===== src/rtl/id_stage.sv =====
// Instruction-decode stage: IF/ID pipeline register, R/I/LW decoder and a
// 32-entry register file with write-through bypass and stall-time operand refresh.
module id_stage #(
  parameter int XLEN  = 32,
  parameter int NREGS = 32
) (
  input  logic                       clk,
  input  logic                       reset_n,
  input  logic [31:0]                if_instr,
  input  logic [XLEN-1:0]            if_pc,
  input  logic                       if_valid,
  input  logic                       stall,
  input  logic                       flush,
  input  logic                       wb_we,
  input  logic [$clog2(NREGS)-1:0]   wb_rd,
  input  logic [XLEN-1:0]            wb_data,
  output logic                       id_valid,
  output logic [XLEN-1:0]            id_pc,
  output logic [$clog2(NREGS)-1:0]   id_rs1,
  output logic [$clog2(NREGS)-1:0]   id_rs2,
  output logic [$clog2(NREGS)-1:0]   id_rd,
  output logic [XLEN-1:0]            id_rs1_data,
  output logic [XLEN-1:0]            id_rs2_data,
  output logic [XLEN-1:0]            id_imm,
  output logic [3:0]                 id_alu_op,
  output logic                       id_is_load,
  output logic                       id_use_imm,
  output logic                       id_reg_we,
  output logic                       id_illegal
);

  localparam int RIDX = $clog2(NREGS);

  localparam logic [6:0] OP_R    = 7'b0110011;
  localparam logic [6:0] OP_I    = 7'b0010011;
  localparam logic [6:0] OP_LOAD = 7'b0000011;
  localparam logic [2:0] F3_LW   = 3'b010;
  localparam logic [6:0] F7_BASE = 7'b0000000;
  localparam logic [6:0] F7_ALT  = 7'b0100000;

  logic [6:0]      opcode;
  logic [2:0]      funct3;
  logic [6:0]      funct7;
  logic [RIDX-1:0] rs1_idx;
  logic [RIDX-1:0] rs2_idx;
  logic [RIDX-1:0] rd_idx;

  assign opcode  = if_instr[6:0];
  assign funct3  = if_instr[14:12];
  assign funct7  = if_instr[31:25];
  assign rs1_idx = RIDX'(if_instr[19:15]);
  assign rs2_idx = RIDX'(if_instr[24:20]);
  assign rd_idx  = RIDX'(if_instr[11:7]);

  logic [XLEN-1:0] regs [NREGS];

  // Write-back port; x0 is never written so it keeps its reset value of 0.
  always_ff @(posedge clk or negedge reset_n) begin
    if (!reset_n) begin
      for (int i = 0; i < NREGS; i++) begin
        regs[i] <= '0;
      end
    end else if (wb_we && (wb_rd != '0)) begin
      regs[wb_rd] <= wb_data;
    end
  end

  logic            is_r;
  logic            is_i;
  logic            is_lw;
  logic            r_legal;
  logic            dec_legal;
  logic [3:0]      dec_alu_op;
  logic            dec_use_imm;
  logic [XLEN-1:0] dec_imm;
  logic            dec_is_load;
  logic            dec_illegal;
  logic            dec_reg_we;

  always_comb begin
    is_r        = (opcode == OP_R);
    is_i        = (opcode == OP_I);
    is_lw       = (opcode == OP_LOAD) && (funct3 == F3_LW);
    r_legal     = is_r && ((funct7 == F7_BASE) ||
                           ((funct7 == F7_ALT) && ((funct3 == 3'b000) || (funct3 == 3'b101))));
    dec_legal   = r_legal || is_i || is_lw;
    dec_alu_op  = {is_r & if_instr[30], funct3};
    dec_use_imm = is_i || is_lw;
    dec_imm     = '0;
    if (dec_use_imm) begin
      dec_imm = {{(XLEN-12){if_instr[31]}}, if_instr[31:20]};
    end
    // A bubble entering ID must never look like a load, a writer or a trap.
    dec_is_load = if_valid && is_lw;
    dec_illegal = if_valid && !dec_legal;
    dec_reg_we  = if_valid && dec_legal && (rd_idx != '0);
  end

  logic [XLEN-1:0] rs1_val;
  logic [XLEN-1:0] rs2_val;

  // Same-edge write-back is forwarded so ID never captures a stale operand.
  always_comb begin
    rs1_val = regs[rs1_idx];
    rs2_val = regs[rs2_idx];
    if (rs1_idx == '0) begin
      rs1_val = '0;
    end else if (wb_we && (wb_rd == rs1_idx)) begin
      rs1_val = wb_data;
    end
    if (rs2_idx == '0) begin
      rs2_val = '0;
    end else if (wb_we && (wb_rd == rs2_idx)) begin
      rs2_val = wb_data;
    end
  end

  logic refresh_rs1;
  logic refresh_rs2;

  assign refresh_rs1 = id_valid && wb_we && (wb_rd == id_rs1) && (id_rs1 != '0);
  assign refresh_rs2 = id_valid && wb_we && (wb_rd == id_rs2) && (id_rs2 != '0);

  // IF/ID register: flush beats stall beats load. A stalled instruction keeps
  // tracking write-backs to its sources so it leaves ID with current operands.
  always_ff @(posedge clk or negedge reset_n) begin
    if (!reset_n) begin
      id_valid    <= 1'b0;
      id_pc       <= '0;
      id_rs1      <= '0;
      id_rs2      <= '0;
      id_rd       <= '0;
      id_rs1_data <= '0;
      id_rs2_data <= '0;
      id_imm      <= '0;
      id_alu_op   <= '0;
      id_is_load  <= 1'b0;
      id_use_imm  <= 1'b0;
      id_reg_we   <= 1'b0;
      id_illegal  <= 1'b0;
    end else if (flush) begin
      id_valid    <= 1'b0;
      id_is_load  <= 1'b0;
      id_reg_we   <= 1'b0;
      id_illegal  <= 1'b0;
    end else if (stall) begin
      if (refresh_rs1) begin
        id_rs1_data <= wb_data;
      end
      if (refresh_rs2) begin
        id_rs2_data <= wb_data;
      end
    end else begin
      id_valid    <= if_valid;
      id_pc       <= if_pc;
      id_rs1      <= rs1_idx;
      id_rs2      <= rs2_idx;
      id_rd       <= rd_idx;
      id_rs1_data <= rs1_val;
      id_rs2_data <= rs2_val;
      id_imm      <= dec_imm;
      id_alu_op   <= dec_alu_op;
      id_is_load  <= dec_is_load;
      id_use_imm  <= dec_use_imm;
      id_reg_we   <= dec_reg_we;
      id_illegal  <= dec_illegal;
    end
  end

endmodule

===== config.mk =====
export PLATFORM = asap7
export DESIGN_NAME = id_stage
export DESIGN_NICKNAME = d
export VERILOG_FILES = /design/src/rtl/id_stage.sv
export SDC_FILE = /design/constraint.sdc
export NUM_CORES = 2
export LEC_CHECK = 0
export BUFFER_PORTS_ARGS = -buffer_cell BUFx4_ASAP7_75t_R
export CAP_MARGIN = 20
export CORE_ASPECT_RATIO = 2
export CORE_MARGIN = 1
export CORE_UTILIZATION = 50
export CORNER = WC
export CTS_CLUSTER_DIAMETER = 10
export DETAILED_ROUTE_END_ITERATION = 6
export PLACE_DENSITY = 0.69
export SLEW_MARGIN = 20
export SYNTH_ARGS = -nofsm -noshare
export SYNTH_HDL_FRONTEND = slang
export SYNTH_SLANG_ARGS = --single-unit

===== constraint.sdc =====
# times in ps, capacitances in fF
create_clock -name clk -period 1009 [get_ports clk]
set_input_delay 0 -clock clk [delete_from_list [all_inputs] [get_ports clk]]
set_output_delay 0 -clock clk [all_outputs]
set_load 5 [all_outputs]

# Word level (Yosys, flattened, before mapping)
# Cells that the tools add are included.
# word_totals
wordCells	127
out_inout_bits	152
reg_bits	1176
# classes
order_cmp	4
bitwise_logic	6
n_eq_ne	13
muxes	26
reduce_logical	33
# op_table
op	n
bitwise mux 1024 bit	1
2-to-1 mux 32 bit	14
binary-select mux 32 bit (select 5 bit)	2
demux 32 bit (select 5 bit)	1
equality test 5 bit	4
nonzero test 5 bit	4
>= comparator 6 bit, second input constant	3
inverter 5 -> 6 bit	3
logical AND 1 bit	16
equality test 7 x 6 -> 1 bit, second input constant	2
zero test 5 bit	2
2-to-1 mux 1 bit	8
equality test 7 x 2 -> 1 bit, second input constant	1
equality test 7 x 5 -> 1 bit, second input constant	1
zero test 7 bit	1
< comparator 6 x 1 -> 1 bit, second input constant	1
inequality test 2 x 1 -> 1 bit, second input constant	3
AND reduction 2 bit	3
logical OR 1 bit	5
equality test 3 x 2 -> 1 bit, second input constant	1
equality test 3 bit, second input constant	1
zero test 3 bit	1
inverter 1 bit	2
bitwise AND 1 bit	1
zero test 1 bit	1

# Longest topological paths before layout
# depth
ltp_word	11
depth_mapped	12
depth_no_buf	7

# Worst setup path after synthesis
# No wires, ideal clock.
# synth_path
path_type	reg-to-reg
from	register id_rs2[4]
to	register id_rs2_data[15]
slack_ps	510.4
stages_incl_launch_ff	9
synth_period_minus_slack_ps	498.6
setup_ps	36.2
n_path_buf	1
arrival_ps	462.4
cell_sequence	DFFASRHQNx1 > XNOR2x2 > AO21x1 > OR5x1 > OAI21x1 > AND3x2 > BUFx3 > OA21x2 > AO221x1
# synth_via
elab_chain_len	5
# synth_rtl
element	line_no	text
start: declaration	20	output logic [$clog2(NREGS)-1:0] id_rs2,
start signal: assignment	157	id_rs2 <= rs2_idx;
equality test 5 bit	122	assign refresh_rs2 = id_valid && wb_we && (wb_rd == id_rs2) && (id_rs2 != '0);
logical AND 1 bit	122	
logical AND 1 bit (*)	122	
inequality test 2 x 1 -> 1 bit (no line) (*)	-	
AND reduction 2 bit (no line) (*)	-	
end signal: assignment	151	id_rs2_data <= wb_data;
end signal: assignment	160	id_rs2_data <= rs2_val;
end: declaration	23	output logic [XLEN-1:0] id_rs2_data,
# Mark *: on every way between the ends. The rest lies on a longest branch, timed or not.
# A chain may end at the register's enable or synchronous reset.

# Final worst setup path
# layout_path
from	register id_rs1[2]
to	register id_rs1_data[7]
# layout_via
elab_chain_len	5
# layout_rtl
element	line_no	text
start: declaration	19	output logic [$clog2(NREGS)-1:0] id_rs1,
start signal: assignment	156	id_rs1 <= rs1_idx;
equality test 5 bit	121	assign refresh_rs1 = id_valid && wb_we && (wb_rd == id_rs1) && (id_rs1 != '0);
logical AND 1 bit	121	
logical AND 1 bit (*)	121	
inequality test 2 x 1 -> 1 bit (no line) (*)	-	
AND reduction 2 bit (no line) (*)	-	
end signal: assignment	148	id_rs1_data <= wb_data;
end signal: assignment	159	id_rs1_data <= rs1_val;
end: declaration	22	output logic [XLEN-1:0] id_rs1_data,
# Marked as above.

==> flow_summary.json <==
{
  "relSlewSlack_pct": 10.84,
  "drive_above_1_share_pct": 25.34,
  "core-area_um2": 2015,
  "cp.arrival_ps": 812,
  "setup_viol": 0,
  "cts_hold_buf": 365,
  "cts_tree": "built",
  "fin_crit_ps": 715.1,
  "clk_pin_slew_ps": 26,
  "maxCapViolCount": 0,
  "fp.dieH_um": 65.57,
  "cts_sinks": 1124,
  "reg2reg_from": "id_rs1[2]$_DFFE_PN0P_",
  "syn-cell-area_um2": 1010,
  "critPathKind": "reg -> reg",
  "ir_drop_uv": 2118,
  "ys_ff_latch": 1124,
  "cts_root_buf": "BUFx16f",
  "postCtsSetupRepairBufs": 0,
  "routedLengthm2_um": 9295,
  "yosysSeqAreaShare_pct": 42.18,
  "wl_um": 34780,
  "drtPass1Iterations": 5,
  "layout.nets": 8977,
  "gp_congestion": 0.6357,
  "drc": 0,
  "m4_wirelength_um": 4990,
  "grt_max_degree": 84,
  "rsz0062_at_grt": "no",
  "finalInstanceArea_um2": 1121,
  "critPathLaunchType": "flop",
  "rows": 235,
  "finalHoldViolations": 0,
  "portBuffers": 258,
  "area_growth_pct": 10.96,
  "yosys_warnings": 1,
  "die_area_um2": 2215,
  "pin_count": 259,
  "synth.avg_cell_area_um2": 0.1318,
  "vias": 83252,
  "outcome": "complete, no violations",
  "cts_buffers": 55,
  "insertion_delay_ps": 143,
  "antenna_left": 0,
  "top_layer": "M7",
  "cts.htree.levels": 2,
  "antenna_cells": 0,
  "startpoint": "id_rs1[2]$_DFFE_PN0P_",
  "grt-ovfl-total": 0,
  "cp.required_ps": 1106,
  "die_w_um": 33.78,
  "skew_ps": 20.33,
  "cts_buffer_depth": 3,
  "drt_iter0_drc": 2681,
  "start_util_pct": 50.15,
  "setup-tns-final_ps": 0,
  "grt_pass1_wl_um": 48030,
  "dr_wl_m3_um": 18120,
  "min_from": "wb_data[8]",
  "min_path_type": "in -> reg",
  "cp-end-kind": "flop",
  "timing.final.crit_share_pct": 70.87,
  "track_usage_pct": 18.10,
  "syn_inst": 7664,
  "p_leak_nw": 10170,
  "yosysUniqueCellTypes": 42,
  "fmax_mhz": 1398,
  "wire_per_inst_um": 3.660,
  "path_max_fanout": 18,
  "pwr_density_cell_nw_per_um2": 3089,
  "viasPerCell": 8.762,
  "postPlaceCellArea_um2": 1061,
  "drv_slew": 0,
  "tightest_slew_ps": 285.3,
  "first_global_vias": 70779,
  "dp_hpwl_um": 21250
}
state kept, by name, indices dropped and copies added (netlist names):
register	cells
id_valid	1
id_rs2	5
id_rd	5
id_imm	12
id_rs1	5
id_reg_we	1
id_rs2_data	32
id_rs1_data	32
regs	992
id_is_load	1
id_illegal	1
id_alu_op	4
id_use_imm	1
id_pc	32
Yosys cell counts (all sizes together):
| cell | number | area (um^2) |
|---|---|---|
| AND4 | 27 | 2.756 |
| NAND2 | 716 | 62.69 |
| AO32 | 29 | 3.383 |
| OR4 | 92 | 9.390 |
| AO222 | 3 | 0.5249 |
| BUF | 786 | 61.10 |
| NOR3 | 2 | 0.3208 |
| AND2 | 300 | 26.48 |
| OA21 | 185 | 18.88 |
| AO22 | 37 | 4.855 |
| AOI211 | 57 | 9.973 |
| TIEHI | 1 | 0.04374 |
| OAI21 | 33 | 3.849 |
| AOI221 | 3 | 0.6124 |
| AO21 | 1402 | 122.6 |
| OR2 | 96 | 8.398 |
| OR5 | 33 | 3.849 |
| NOR2 | 1035 | 90.54 |
| XNOR2 | 8 | 1.283 |
| INV | 585 | 25.69 |
| AO221 | 95 | 14.00 |
| AOI21 | 8 | 0.9331 |
| AO33 | 19 | 2.770 |
| OAI22 | 6 | 0.8748 |
| DFFASRHQN | 1124 | 426.1 |
| XOR2 | 11 | 1.764 |
| OR3 | 132 | 11.55 |
| AOI22 | 16 | 2.333 |
| OA33 | 7 | 1.021 |
| AND5 | 1 | 0.1166 |
| AND3 | 121 | 10.60 |
| OA211 | 694 | 80.95 |
cell usage in the layout, fill, tap and decap left out, types with 52 or more instances in the layout:
cell type / n
AND2x2: 296
AND3x1: 120
AO21x1: 1402
AO221x1: 85
AOI211x1: 57
BUFx2: 421
BUFx24: 52
BUFx4: 253
BUFx5: 61
DFFASRHQNx1: 1124
INVx1: 574
NAND2x1: 715
NOR2x1: 1035
OA211x2: 694
OA21x2: 185
OR2x2: 96
OR3x1: 132
OR4x1: 92
TIEHIx1: 1124
path summary, 6_finish.rpt:
check | end | slack [ps] | cells past startpoint
worst max-delay path | id_rs1_data[7]$_DFFE_PN0P_ | 294 | 8
worst min-delay path | id_rs1_data[8]$_DFFE_PN0P_ | 14 | 5
worst max register to register | id_rs1_data[7]$_DFFE_PN0P_ | 294 | 8
worst min register to register | id_alu_op[1]$_DFFE_PN0P_ | 103 | 2
max in group asynchronous | regs[572]$_DFFE_PN0P_ | 546 | 11
min in group asynchronous | regs[389]$_DFFE_PN0P_ | 26 | 6
critical path, stage by stage (launching register included):
cell	delay, ps
DFFASRHQNx1	101
XNOR2x2	63
OR4x1	60
OR4x1	93
NAND2x2	102
BUFx2	121
OA211x2	64
AO21x1	26
OA21x2	33
power breakdown:
| group | total [W] | internal, W | switching, W |
|---|---|---|---|
| clock | 0.000874 | 0.000504 | 0.000369 |
| combinational | 0.00109 | 0.000581 | 0.000502 |
| sequential | 0.00150 | 0.00126 | 0.000239 |
through the flow:
stage | hold slack (ps) | setup WS [ps] | std cells | total power [W] | util, %
after floorplan | -28.25 | 510.4 | 8787 | 0.002362 | -
after global placement | 19.96 | 327.8 | 9014 | 0.002541 | 52.59
after detailed placement | 21.06 | 321.3 | 9022 | 0.002555 | 52.64
after CTS | 0.2318 | 315.7 | 9488 | 0.003438 | 55.47
after global routing | 5.994 | 301.1 | 9502 | 0.003544 | 55.64
final | 14.45 | 293.9 | 9502 | 0.003463 | 55.64
cell families after synthesis:
group                     share of synthesized area [%]
AOI/OAI and AO/OA                                 26.49
and+or+nand+nor                                   22.44
buffers and inverters                             8.591
DFF                                               42.18
xor gates and xnor gates                         0.3016
other                                          0.004330
final cells by class:
cell class	count	area, um^2
Inverter	585	26.00
Sequential cell	1124	426.1
Tap cell	588	17.15
Fill cell	10348	893.6
Timing Repair Buffer	812	75.13
Clock inverter	16	1.429
Clock buffer	85	28.74
Tie cell	1124	49.16
Multi-Input combinational cell	5168	497.3
per-layer routing:
layer  track usage, %  up-vias
M1                  -    27290
M3              40.14     8263
M6           0.005566        6
M2              36.63    46563
M4              3.907     1103
M5              7.468       27
M7             0.1010        -
Power figures use the tool's default switching activity.
